$ cat src/rtl/cpu_ctrl_pkg.sv
// Shared control-unit definitions: sequencer states, opcodes, ALU codes and
// the instruction classes produced by the opcode decoder.
package cpu_ctrl_pkg;

    typedef enum logic [3:0] {
        S_RST,
        S_T0,
        S_T1,
        S_T2,
        S_T3,
        S_T4,
        S_T5,
        S_T6,
        S_T7,
        S_HALT
    } state_e;

    typedef enum logic [2:0] {
        CL_NOP,
        CL_RTYPE,
        CL_IMM,
        CL_LD,
        CL_HALT
    } instr_class_e;

    localparam logic [4:0] OP_LD   = 5'b00000;
    localparam logic [4:0] OP_ADD  = 5'b00011;
    localparam logic [4:0] OP_SUB  = 5'b00100;
    localparam logic [4:0] OP_AND  = 5'b00101;
    localparam logic [4:0] OP_OR   = 5'b00110;
    localparam logic [4:0] OP_SHR  = 5'b00111;
    localparam logic [4:0] OP_SHL  = 5'b01000;
    localparam logic [4:0] OP_ROR  = 5'b01001;
    localparam logic [4:0] OP_ROL  = 5'b01010;
    localparam logic [4:0] OP_ADDI = 5'b01100;
    localparam logic [4:0] OP_ANDI = 5'b01101;
    localparam logic [4:0] OP_ORI  = 5'b01110;
    localparam logic [4:0] OP_NOP  = 5'b11010;
    localparam logic [4:0] OP_HALT = 5'b11011;

    localparam logic [4:0] ALU_NONE = 5'b00000;
    localparam logic [4:0] ALU_ADD  = 5'b00011;
    localparam logic [4:0] ALU_SUB  = 5'b00100;
    localparam logic [4:0] ALU_AND  = 5'b01100;
    localparam logic [4:0] ALU_OR   = 5'b01101;
    localparam logic [4:0] ALU_SHR  = 5'b00111;
    localparam logic [4:0] ALU_SHL  = 5'b01000;
    localparam logic [4:0] ALU_ROR  = 5'b01001;
    localparam logic [4:0] ALU_ROL  = 5'b01010;

endpackage

$ cat src/rtl/op_decode.sv
// Combinational opcode decoder: maps an opcode to its instruction class and
// the ALU operation it needs. Undefined opcodes behave as nop.
module op_decode
    import cpu_ctrl_pkg::*;
(
    input  logic [4:0]   opcode_i,
    output instr_class_e cls_o,
    output logic [4:0]   alu_o
);

    always_comb begin
        cls_o = CL_NOP;
        alu_o = ALU_NONE;
        case (opcode_i)
            OP_LD:   begin cls_o = CL_LD;    alu_o = ALU_ADD; end
            OP_ADD:  begin cls_o = CL_RTYPE; alu_o = ALU_ADD; end
            OP_SUB:  begin cls_o = CL_RTYPE; alu_o = ALU_SUB; end
            OP_AND:  begin cls_o = CL_RTYPE; alu_o = ALU_AND; end
            OP_OR:   begin cls_o = CL_RTYPE; alu_o = ALU_OR;  end
            OP_SHR:  begin cls_o = CL_RTYPE; alu_o = ALU_SHR; end
            OP_SHL:  begin cls_o = CL_RTYPE; alu_o = ALU_SHL; end
            OP_ROR:  begin cls_o = CL_RTYPE; alu_o = ALU_ROR; end
            OP_ROL:  begin cls_o = CL_RTYPE; alu_o = ALU_ROL; end
            OP_ADDI: begin cls_o = CL_IMM;   alu_o = ALU_ADD; end
            OP_ANDI: begin cls_o = CL_IMM;   alu_o = ALU_AND; end
            OP_ORI:  begin cls_o = CL_IMM;   alu_o = ALU_OR;  end
            OP_HALT: begin cls_o = CL_HALT;  alu_o = ALU_NONE; end
            default: begin cls_o = CL_NOP;   alu_o = ALU_NONE; end
        endcase
    end

endmodule

$ cat src/rtl/control_sequencer.sv
// Hardwired control sequencer: fetch in T0..T2, decode IR in T3, execute the
// remaining steps from the class and ALU code captured at the end of T3.
module control_sequencer
    import cpu_ctrl_pkg::*;
(
    input  logic        Clock,
    input  logic        Reset_n,
    input  logic [31:0] IR,
    input  logic        Stop,
    output logic        PCout,
    output logic        ZLOout,
    output logic        MDRout,
    output logic        BAout,
    output logic        Cout,
    output logic        Rout,
    output logic        PCin,
    output logic        MARin,
    output logic        MDRin,
    output logic        IRin,
    output logic        Yin,
    output logic        Zin,
    output logic        Rin,
    output logic        Gra,
    output logic        Grb,
    output logic        Grc,
    output logic        IncrementPC,
    output logic        Read,
    output logic [4:0]  ALUControl,
    output logic        Run
);

    state_e       state_q, state_d;
    instr_class_e cls_q, dec_cls;
    logic [4:0]   alu_q, dec_alu;

    // Register fields are steered by Gra/Grb/Grc in the datapath, not here.
    logic unused_ir_fields;
    assign unused_ir_fields = ^IR[26:0];

    op_decode u_op_decode (
        .opcode_i (IR[31:27]),
        .cls_o    (dec_cls),
        .alu_o    (dec_alu)
    );

    always_ff @(posedge Clock) begin
        if (!Reset_n) begin
            state_q <= S_RST;
            cls_q   <= CL_NOP;
            alu_q   <= ALU_NONE;
        end else begin
            state_q <= state_d;
            if (state_q == S_T3) begin
                cls_q <= dec_cls;
                alu_q <= dec_alu;
            end
        end
    end

    always_comb begin
        state_d     = state_q;
        PCout       = 1'b0;
        ZLOout      = 1'b0;
        MDRout      = 1'b0;
        BAout       = 1'b0;
        Cout        = 1'b0;
        Rout        = 1'b0;
        PCin        = 1'b0;
        MARin       = 1'b0;
        MDRin       = 1'b0;
        IRin        = 1'b0;
        Yin         = 1'b0;
        Zin         = 1'b0;
        Rin         = 1'b0;
        Gra         = 1'b0;
        Grb         = 1'b0;
        Grc         = 1'b0;
        IncrementPC = 1'b0;
        Read        = 1'b0;
        ALUControl  = ALU_NONE;
        Run         = (state_q != S_RST) && (state_q != S_HALT);
        case (state_q)
            S_RST: state_d = S_T0;
            S_T0: begin
                if (!Stop) begin
                    PCout       = 1'b1;
                    MARin       = 1'b1;
                    IncrementPC = 1'b1;
                    Zin         = 1'b1;
                    state_d     = S_T1;
                end
            end
            S_T1: begin
                ZLOout  = 1'b1;
                PCin    = 1'b1;
                Read    = 1'b1;
                MDRin   = 1'b1;
                state_d = S_T2;
            end
            S_T2: begin
                MDRout  = 1'b1;
                IRin    = 1'b1;
                state_d = S_T3;
            end
            // T3 decodes the live IR; later steps use only the captured copy.
            S_T3: begin
                case (dec_cls)
                    CL_RTYPE, CL_IMM: begin
                        Grb = 1'b1; Rout = 1'b1; Yin = 1'b1; state_d = S_T4;
                    end
                    CL_LD: begin
                        Grb = 1'b1; BAout = 1'b1; Yin = 1'b1; state_d = S_T4;
                    end
                    CL_HALT: state_d = S_HALT;
                    default: state_d = S_T0;
                endcase
            end
            S_T4: begin
                Zin        = 1'b1;
                ALUControl = alu_q;
                if (cls_q == CL_RTYPE) begin
                    Grc  = 1'b1;
                    Rout = 1'b1;
                end else begin
                    Cout = 1'b1;
                end
                state_d = S_T5;
            end
            S_T5: begin
                ZLOout = 1'b1;
                if (cls_q == CL_LD) begin
                    MARin   = 1'b1;
                    state_d = S_T6;
                end else begin
                    Gra     = 1'b1;
                    Rin     = 1'b1;
                    state_d = S_T0;
                end
            end
            S_T6: begin
                Read    = 1'b1;
                MDRin   = 1'b1;
                state_d = S_T7;
            end
            S_T7: begin
                MDRout  = 1'b1;
                Gra     = 1'b1;
                Rin     = 1'b1;
                state_d = S_T0;
            end
            S_HALT: state_d = S_HALT;
            default: state_d = S_RST;
        endcase
    end

endmodule

$ cat config.mk
export PLATFORM = asap7
export DESIGN_NAME = control_sequencer
export DESIGN_NICKNAME = d
export VERILOG_FILES = /design/src/rtl/cpu_ctrl_pkg.sv /design/src/rtl/op_decode.sv /design/src/rtl/control_sequencer.sv
export SDC_FILE = /design/constraint.sdc
export NUM_CORES = 1
export LEC_CHECK = 0
export BUFFER_PORTS_ARGS = -buffer_cell BUFx3_ASAP7_75t_R
export CAP_MARGIN = 20
export CORE_MARGIN = 3
export CORE_UTILIZATION = 45
export CORNER = BC
export DETAILED_ROUTE_END_ITERATION = 16
export PLACE_DENSITY = 0.78
export SYNTH_ARGS = -nofsm -noshare
export SYNTH_HDL_FRONTEND = slang
export SYNTH_HIERARCHICAL = 1
export SYNTH_MINIMUM_KEEP_SIZE = 0
export SYNTH_SLANG_ARGS = --single-unit
$ cat constraint.sdc
# times in ps, capacitances in fF
create_clock -name Clock -period 309 [get_ports Clock]
set_clock_uncertainty 5 [all_clocks]
set_input_delay 15.45 -clock Clock [delete_from_list [all_inputs] [get_ports Clock]]
set_output_delay 15.45 -clock Clock [all_outputs]
set_load 10 [all_outputs]
# Word level (Yosys, flattened, before mapping)
# Memory sizes are Yosys's and may differ from the RTL's.
# Index checks and enable logic that the tools add are counted.
dict set report op_classes {
  n_eq_ne 17
  muxes 27
  n_reduce_logical 9
}
# op n
set ops {}
lappend ops {{case mux 4 bit (9 select lines)} 1}
lappend ops {{2-to-1 mux 1 bit} 18}
lappend ops {{equality test 4 x 3 -> 1 bit (second input constant)} 4}
lappend ops {{OR reduction 2 bit} 5}
lappend ops {{equality test 3 x 2 -> 1 bit (second input constant)} 3}
lappend ops {{equality test 4 x 2 -> 1 bit (second input constant)} 2}
lappend ops {{equality test 4 bit (second input constant)} 2}
lappend ops {{case mux 1 bit (2 select lines)} 4}
lappend ops {{case mux 4 bit (2 select lines)} 1}
lappend ops {{equality test 3 x 1 -> 1 bit (second input constant)} 2}
lappend ops {{2-to-1 mux 5 bit} 1}
lappend ops {{equality test 4 x 1 -> 1 bit (second input constant)} 1}
lappend ops {{logical NOT 4 bit} 1}
lappend ops {{2-to-1 mux 4 bit} 1}
lappend ops {{inequality test 4 bit (second input constant)} 1}
lappend ops {{nonzero test 4 bit} 1}
lappend ops {{equality test 3 bit (second input constant)} 1}
lappend ops {{2-to-1 mux 3 bit} 1}
lappend ops {{OR reduction 3 bit} 1}
lappend ops {{inequality test 2 bit (second input constant)} 1}
lappend ops {{logical AND 1 bit} 1}
dict set report totals {
  reg_bits 12
  romBits 224
  input_bits 35
  output_inout_bits 24
  elab_cells 57
  n_memories 1
}
# memory words width rd rd_clocked_by_memory_dff wr line_no
set mem_list {}
lappend mem_list {{(no name shown)} 32 7 1 0 0 op_decode.sv:14} ;# case (opcode_i)

# Depth between registers and ports, before layout
# Gate-level depths: netlist of run 1.
# An unclocked memory read counts as a cell.
dict set report logic_depth {
  ltp_word 5
  mapped_depth 7
  ltp_nobuf 6
}

# Modules after synthesis
# The synthesis of run 1 kept the hierarchy.
# module n_inst cells_per_inst area_per_inst_um2 seq_area_each_um2
set by_module_without_submodules {}
lappend by_module_without_submodules {control_sequencer 1 102 12.320 3.499}
lappend by_module_without_submodules {op_decode 1 33 3.397 0.000}

# Worst setup path after synthesis of run 1
# No wires, ideal clock.
dict set report synth_path {
  kind {input-to-output}
  start {input port IR[28]}
  end {output port Rout}
  arrival_ps 184.8
  t_required_ps 288.6
  path_slack_ps 103.8
  cell_stages 7
  path_buffers 1
  path_cell_list {BUFx6f > XOR2x2 > AO221x1 > INVx1 > NOR2x1 > NOR3x1 > AO21x1}
}
dict set report synth_via {
  elab_chain_cells 5
  elab_cells_between_ends 6
  cone_classes {2 x eq/ne; 2 x mux; 1 x reduce/logical; 1 x memory}
}
# item line_no
set synth_rtl {}
lappend synth_rtl {{from (decl)} control_sequencer.sv:8} ;# input logic [31:0] IR,
lappend synth_rtl {{memory (32 x 7 bit) *} --}
lappend synth_rtl {{net dec_cls[0]} control_sequencer.sv:33} ;# instr_class_e cls_q, dec_cls;
lappend synth_rtl {{equality test 3 x 1 -> 1 bit / equality test 3 x 2 -> 1 bit (equally long branches)} control_sequencer.sv:107} ;# case (dec_cls)
lappend synth_rtl {{OR reduction 2 bit *} control_sequencer.sv:107}
lappend synth_rtl {{2-to-1 mux 1 bit *} control_sequencer.sv:107}
lappend synth_rtl {{case mux 1 bit (2 select lines) *} control_sequencer.sv:82} ;# case (state_q)
lappend synth_rtl {{to (decl)} control_sequencer.sv:15} ;# output logic Rout,
# Mark *: on every way through the listed nets, which the timed path passes. The rest lies on a longest branch.

# Worst setup path in the final report of run 1
dict set report layout_path {
  start {register state_q[3]}
  end {output port Rout}
}
dict set report layout_via {
  elab_chain_cells 2
  elab_cells_between_ends 3
  cone_classes {2 x eq/ne; 1 x mux}
}
# item line_no
set layout_rtl {}
lappend layout_rtl {{from (decl)} control_sequencer.sv:32} ;# state_e state_q, state_d;
lappend layout_rtl {{from (signal assigned)} control_sequencer.sv:52} ;# state_q <= state_d;
lappend layout_rtl {{equality test 4 x 3 -> 1 bit} control_sequencer.sv:82}
lappend layout_rtl {{case mux 1 bit (2 select lines) *} control_sequencer.sv:82}
# Every way passes the cells marked *; elsewhere a longest branch is shown, timed or not.

==> impl_metrics.tcl, run 1 <==
set metrics [dict create \
    die_w_um 11.91 \
    cp_data_arrival_time_ps 231 \
    status "finished, final reports clean" \
    wl_um 334 \
    cts-htree-levels 1 \
    min_path_type "primary input to flop" \
    viasPerCell 6.041 \
    synth.distinct_cells 33 \
    max_freq_mhz 3984 \
    drv_cap 0 \
    drt_first_iter_violations 57 \
    final_layout_size_suffix_gt1_frac 0.4710 \
    cts-root-buf "BUFx2" \
    die-area_um2 141.8 \
    num_rows 20 \
    p_leak_uw 0.01189 \
    grt_max_degree 13 \
    ys_seq_area_frac 0.2226 \
    insertedDiodeCount 0 \
    cts.clk_slew.worst_paths_ps 16 \
    grt_first_pass_wirelength_um 520 \
    slew_violations 0 \
    area_delta_synth_final_pct 15.40 \
    nets 192 \
    slew_headroom 0.7467 \
    finalSetupViolations 0 \
    wl_m3_um 144 \
    clock-sinks 12 \
    fin_crit_ps 251.0 \
    place_area_um2 17.85 \
    io_buffer_count 31 \
    regArea_um2 3.499 \
    cp_max_fo 11 \
    drcViolationCount 0 \
    criticalPathCategory "flop to output pin" \
    dp_hpwl_um 286.1 \
    final_cell_mix "BUFx3 (32), INVx1 (12), DFFHQNx1 (12)" \
    grt.total_usage 0.02822 \
    worstMarginPinSlew_ps 81.07 \
    ys_top_cells_by_area "DFFHQNx1 (22%), OA211x2 (7.4%), OA21x2 (6.5%)" \
    regToRegSetupSlack_ps 103 \
    setup_tns_ps 0 \
    design_area_um2 18.14 \
    power_density_nw_per_um2 8852 \
    syn_nets 170 \
    crit_required_ps 289 \
    core_um2 31.49 \
    startpoint_type "flop" \
    first_pass_iters 2 \
    grt_overflow 0 \
    initial_utilization 0.4991 \
    multi_input_area_um2 9.623 \
    cts_buffer_depth 2 \
    hold_viol_final 0 \
    cts_tree "done" \
    cts_buffers 3 \
    irDropWorstVdd_mv 4.140 \
    clock_latency_ps 30 \
    synth_top_area_frac 0.2226 \
    vias 1178 \
    wl_per_cell_um 1.713 \
    grt_pass1_vias 1078 \
    rsz0062_at_grt "false" \
    dr_wl_m4_um 54 \
    wl_m2_um 116 \
    yosys.area.top_type "DFFHQNx1" \
    syn_avg_cell_area_um2 0.1164 \
    power_uw 160.6 \
    syn_area_um2 15.72 \
    fin_crit_sh 0.8124 \
    syn_inst 135 \
    yosys_warnings 33 \
    fillers 188 \
    final_common_cell "BUFx3" \
    pin_count 59 \
    cp-end-kind "output pin" \
    ys_ff_latch 12 \
    ant_nets 0 \
    hold_ws_ps 8.489 \
    die_h_um 11.91 \
    place_congestion 0.4666 \
]
[report_power, final]
part           internal (uW)  total [uW]  switching (uW)
Clock                   13.1        31.2            18.1
Combinational           25.8        62.3            36.5
Sequential              61.7        67.0            5.23
Total                    101         161            59.9
[path summary, 6_finish.rpt]
| kind | cells past startpoint | to | startpoint |
|---|---|---|---|
| min | 3 | alu_q[1] | IR[31] |
| max reg2reg | 5 | alu_q[1] | state_q[3] |
| min reg2reg | 1 | cls_q[2] | cls_q[2] |
| max | 5 | Rout | state_q[3] |
[cells in the mapped netlist (all sizes together)]
cell    number
XOR2         2
INV         14
AO32         1
AND2         6
NOR2        13
AOI21        3
OR4          3
TIELO        1
BUF         16
XNOR2        3
OA21        10
AND5         2
AOI211       2
AND3         9
AO221        1
OAI21        1
DFFHQN      12
OA211       10
AO21         5
OR3          7
AND4         1
OR2          1
NAND2       11
NOR3         1
[sequential cells by signal, indices dropped and copies added (netlist names)]
| signal | count |
|---|---|
| alu_q | 5 |
| state_q | 4 |
| cls_q | 3 |
[layer usage]
layer	GRT usage	share of wire	vias to the layer above
M7	0	0	-
M6	0	0	0
M5	0.01369	0.057	0
M4	0.02009	0.16	14
M3	0.05152	0.43	78
M2	0.05377	0.35	595
M1	-	-	491
[worst max-delay path, stage by stage, from the launching register on]
cell and delay [ps]:
DFFHQNx1 63, NAND2x1 26, OR3x1 39, NOR3x1 27, AO21x1 21, BUFx3 20
[what timing repair did]
action / in CTS / in global routing
hold buffers: 1 / 0
resized for setup: 0 / 0
setup endpoints to repair: 0 / 0
setup buffers: 0 / 0
endpoints found under the hold margin: 1 / 0
[metrics by stage]
stage,std cells,util,worst slack (ps)
after floorplan,135,-,103.8
after global placement,191,0.5667,92.34
after detailed placement,191,0.5667,92.41
after CTS,195,0.5759,57.08
after global routing,195,0.5759,49.78
final,195,0.5759,57.97
[logic make-up (layout without fill, tap and decap cells)]
kind of cell    after synthesis  count (layout)  synth area share
compound gates               33              33            0.2356
other cells                   1               1          0.002783
simple gates                 54              54            0.3247
buf+inv                      30              50            0.1623
flops                        12              12            0.2226
xor+xnor                      5               5           0.05195
[final cells by class]
type / instances / share of cell area
multi-input cells: 92 / 0.5305
flip-flops and latches: 12 / 0.1929
repair buffers: 33 / 0.1584
well taps: 40 / 0.06431
inverters: 14 / 0.03939
clock buffers: 3 / 0.01206
tie cells: 1 / 0.002412
No activity file was read; power rests on OpenSTA's default activity.
==> inputs of run 2 (changes only) <==
==> constraint.sdc (replaced) <==
# times in ps, capacitances in fF
create_clock -name Clock -period 250 [get_ports Clock]
set_clock_uncertainty 5 [all_clocks]
set_input_delay 12.5 -clock Clock [delete_from_list [all_inputs] [get_ports Clock]]
set_output_delay 12.5 -clock Clock [all_outputs]
set_load 10 [all_outputs]
==> run 2 against run 1 <==
  * Design area up 1.6%
  * Hold slack worse by 4.6 ps
  * Total power up 33%
==> impl_metrics.tcl, run 2 (same netlist as run 1, synthesis figures left out) <==
set metrics [dict create \
    status "finished, final reports clean" \
    rsz0062_at_grt "false" \
    fin_crit_sh 0.9425 \
    num_rows 20 \
    grt_first_pass_wirelength_um 530 \
    place_area_um2 18.02 \
    area_delta_synth_final_pct 17.26 \
    min_path_type "primary input to flop" \
    drt_first_iter_violations 30 \
    cp-end-kind "output pin" \
    die_w_um 11.91 \
    irDropWorstVdd_mv 6.418 \
    p_seq_frac 0.374 \
    place_congestion 0.4628 \
    postCtsSetupRepairBufs 0 \
    cts-htree-levels 1 \
    die-area_um2 141.8 \
    p_sw_frac 0.3670 \
    cts-root-buf "BUFx2" \
    final_common_cell "BUFx3" \
    grt_pass1_vias 1108 \
    startpoint_type "flop" \
    cts_buffer_depth 2 \
    fillers 197 \
    power_frac_comb 0.383 \
    fin_crit_ps 235.6 \
    cp_data_arrival_time_ps 218 \
    wl_um 349 \
    first_pass_iters 2 \
    slew_violations 0 \
    max_freq_mhz 4244 \
    pin_count 59 \
    reg_top3 "alu_q (5), state_q (4), cls_q (3)" \
    insertedDiodeCount 0 \
    p_sw_uw 78.16 \
    final_cell_mix "BUFx3 (34), INVx1 (12), DFFHQNx1 (12)" \
    viasPerCell 6.066 \
    worstMarginPinSlew_ps 78.19 \
    die_h_um 11.91 \
    cp_max_fo 11 \
    cts_tree "done" \
    p_leak_uw 0.01217 \
    cts.clk_slew.worst_paths_ps 18 \
    io_buffer_count 31 \
    grt_overflow 0 \
    setup_slack_ps 14.37 \
    dp_slack_ps 48.17 \
    cts_buffers 3 \
    clock_latency_ps 31 \
    power_density_nw_per_um2 11560 \
    criticalPathCategory "flop to output pin" \
    top_register "alu_q" \
    grt_max_degree 15 \
    p_int_uw 134.8 \
    ant_nets 0 \
    hold_viol_final 0 \
    wl_per_cell_um 1.763 \
    nets 194 \
    drcViolationCount 0 \
    crit_required_ps 233 \
    largest_reg_flops 5 \
    slew_headroom 0.7557 \
    clkPwrFrac 0.242 \
    final_layout_size_suffix_gt1_frac 0.4810 \
    dp_hpwl_um 293.3 \
    design_area_um2 18.43 \
    drv_cap 0 \
    grt.total_usage 0.02916 \
    vias 1201 \
    clock-sinks 12 \
    initial_utilization 0.4991 \
    core_um2 31.49 \
    setup_tns_ps 0 \
    finalSetupViolations 0 \
]
[run 2: changes by cell type in the layout (fill, tap and decap cells not counted)]
cell    change
BUFx3       +2
BUFx4f      +1
[run 2: layout make-up]
class	count	area, um2	area share
multi-input combinational	92	9.623	0.5222
clock buffer	4	0.3353	0.01820
sequential	12	3.499	0.1899
inverter	14	0.7144	0.03877
tie	1	0.04374	0.002373
tap	40	1.166	0.06329
timing repair buffer	35	3.047	0.1653
[run 2: power groups by stage]
| stage | clock network, uW | registers [uW] | logic [uW] |
|---|---|---|---|
| 2_1_floorplan | 0 | 80.8 | 71.9 |
| 3_3_place_gp | 0 | 82.4 | 80.8 |
| 4_1_cts | 52.1 | 79.7 | 82.1 |
| 5_1_grt | 54.9 | 79.7 | 84.8 |
| 3_5_place_dp | 0 | 82.4 | 81.7 |
| 6_report | 51.6 | 79.7 | 81.7 |
[run 2: what timing repair did]
item                                   in CTS  in global routing
hold buffers                                1                  0
endpoints found under the hold margin       2                  0
resized for setup                           0                  0
[run 2: routing by layer]
metal  vias to the layer above  routed length, um  global-route usage
M1                         496                  -                   -
M2                         624                120             0.05430
M3                          65                159             0.05478
M4                          16                 48             0.01952
M5                           0                 20             0.01486
M6                           0                  0                   0
M7                           -                  0                   0
[run 2: final timing paths]
kind / from / endpoint / cells past startpoint / slack, ps
setup / recovery: state_q[3] / Rout / 5 / 14
hold / removal: IR[31] / alu_q[1] / 3 / 4
setup reg to reg: state_q[3] / alu_q[1] / 5 / 50
hold reg to reg: cls_q[2] / cls_q[2] / 1 / 38
[run 2: per-stage QoR]
step	hold slack (ps)	util	power [uW]	std cells
global placement	30.14	0.5722	163.1	193
finish	3.922	0.5852	213.0	198
detailed placement	30.70	0.5722	164.1	193
floorplan	9.612	-	152.7	135
CTS	3.563	0.5852	213.9	198
global route	2.635	0.5852	219.3	198
[run 2: worst max-delay path, cell delays in order (launching register included)]
cell and delay (ps):
DFFHQNx1 64, NAND2x1 27, OR3x1 30, NOR3x1 23, AO21x1 20, BUFx3 20
==> inputs of run 3 (changes only) <==
--- a/config.mk
+++ b/config.mk
@@ -6,11 +6,11 @@
 export NUM_CORES = 1
 export LEC_CHECK = 0
 export BUFFER_PORTS_ARGS = -buffer_cell BUFx3_ASAP7_75t_R
-export CAP_MARGIN = 20
 export CORE_MARGIN = 3
 export CORE_UTILIZATION = 45
 export CORNER = BC
 export DETAILED_ROUTE_END_ITERATION = 16
+export HOLD_SLACK_MARGIN = 5.0
 export PLACE_DENSITY = 0.78
 export SYNTH_ARGS = -nofsm -noshare
 export SYNTH_HDL_FRONTEND = slang
==> run 3 against run 2 <==
  * Design area up 0.40%
  * Sequential power hardly changed
  * Hold slack better by 1.8 ps
  * Clock power barely moved
  * Non-clock buffer count is 1 higher
  * Sequential share of layout area down 0.075 points
  * Total power up 0.14%
  * Flip-flop and latch count is the same
  * Register-to-register slack hardly changed
  * Global-route usage is the same
  * Critical path type unchanged
  * Critical endpoint unchanged
==> impl_metrics.tcl, run 3 (same netlist as run 1, synthesis figures left out) <==
set metrics [dict create \
    status "finished, final reports clean" \
    slew_headroom 0.7573 \
    min_path_type "primary input to flop" \
    io_buffer_count 31 \
    crit_chain "NAND2x1, OR3x1, NOR3x1, AO21x1, BUFx3" \
    multi_input_area_um2 9.623 \
    criticalPathCategory "flop to output pin" \
    startpoint_type "flop" \
    cts_tree "done" \
    wl_per_cell_um 1.754 \
    power_frac_comb 0.384 \
    clock_latency_ps 31 \
    top_register "alu_q" \
    place_congestion 0.4628 \
    p_int_uw 135.0 \
    cp_max_fo 11 \
    p_sw_frac 0.3667 \
    max_freq_mhz 4239 \
    irDropWorstVdd_mv 6.413 \
    final_common_cell "BUFx3" \
    cp_data_arrival_time_ps 218 \
    drv_cap 0 \
    p_leak_uw 0.01221 \
    setup_tns_ps 0 \
    grt_first_pass_wirelength_um 530 \
    clkPwrFrac 0.242 \
    cts-htree-levels 1 \
    initial_utilization 0.4991 \
    worstMarginPinSlew_ps 77.66 \
    final_cell_mix "BUFx3 (34), INVx1 (12), DFFHQNx1 (12)" \
    dp.cells 193 \
    grt.total_usage 0.02916 \
    viasPerCell 6.050 \
    die-area_um2 141.8 \
    cts-root-buf "BUFx2" \
    p_sw_uw 78.20 \
    first_pass_iters 2 \
    pin_count 59 \
    cts_hold_buf 2 \
    stdcell_count 199 \
    core_um2 31.49 \
    utilization 0.5875 \
    cts_resized 0 \
    cp-end-kind "output pin" \
    fin_crit_sh 0.9437 \
    rsz0062_at_grt "false" \
    die_h_um 11.91 \
    num_rows 20 \
    nets 195 \
    hold_viol_final 0 \
    fillers 197 \
    drt_first_iter_violations 43 \
    hold_ws_ps 5.679 \
    p_seq_frac 0.374 \
    postCtsSetupRepairBufs 0 \
    finalSetupViolations 0 \
    final_layout_size_suffix_gt1_frac 0.4843 \
    slew_violations 0 \
    cp_slowest_cell "DFFHQNx1" \
    largest_reg_flops 5 \
    insertedDiodeCount 0 \
    power_density_nw_per_um2 11530 \
    crit_required_ps 233 \
    area_delta_synth_final_pct 17.72 \
    clock-sinks 12 \
    ant_nets 0 \
    wl_um 349 \
    cts.clk_slew.worst_paths_ps 18 \
    cts_buffer_depth 2 \
    dp_hpwl_um 293.3 \
    regArea_um2 3.499 \
    critPathMaxStageDelay_ps 64 \
    die_w_um 11.91 \
    fin_crit_ps 235.9 \
    reg_top3 "alu_q (5), state_q (4), cls_q (3)" \
    grt_overflow 0 \
    vias 1204 \
    cts_buffers 3 \
    grt_max_degree 15 \
    grt_pass1_vias 1108 \
    drcViolationCount 0 \
]
==> run 3: cell count changes in the layout (fill, tap and decap cells not counted) <==
cell   delta
BUFx2     +1
==> run 3: area by class of cell <==
type	instances	share of cell area
Multi-Input combinational cell	92	0.5201
Sequential cell	12	0.1891
Tie cell	1	0.002364
Clock buffer	4	0.01812
Timing Repair Buffer	36	0.1686
Tap cell	40	0.06304
Inverter	14	0.03861
==> run 3: path summary, 6_finish.rpt <==
path	start	endpoint	slack (ps)	cells after the start
min reg2reg	cls_q[2]	cls_q[2]	38	1
max reg2reg	state_q[3]	alu_q[1]	49	5
min	Stop	state_q[0]	6	4
max	state_q[3]	Rout	14	5
==> run 3: per-layer routing <==
layer	GRT usage	routed length, um	vias up
M7	0	0	-
M6	0	0	0
M5	0.01486	20	0
M4	0.01952	48	16
M3	0.05478	159	67
M2	0.05430	120	623
M1	-	-	498
==> run 3: power by group through the flow <==
stage	sequential, uW	clock, uW	combinational (uW)
after global routing	79.7	54.9	85.1
after detailed placement	82.4	0	81.7
final	79.7	51.6	82.0
after floorplan	80.8	0	71.9
after global placement	82.4	0	80.8
after CTS	79.7	52.1	82.5
==> run 3: worst max-delay path: cells and delay by family (launching register included) <==
kind                   cells  cell delay, ps
AOI/OAI and AO/OA          1              20
buffers and inverters      1              20
DFF                        1              64
and+or+nand+nor            3              80
==> run 3: metrics by stage <==
stage / setup slack (ps) / power, uW / instance area [um2]
final: 14.07 / 213.2 / 18.50
after global routing: 5.581 / 219.7 / 18.50
after CTS: 13.67 / 214.3 / 18.50
after detailed placement: 48.17 / 164.1 / 18.02
after global placement: 48.65 / 163.1 / 18.02
after floorplan: 49.41 / 152.7 / 15.72
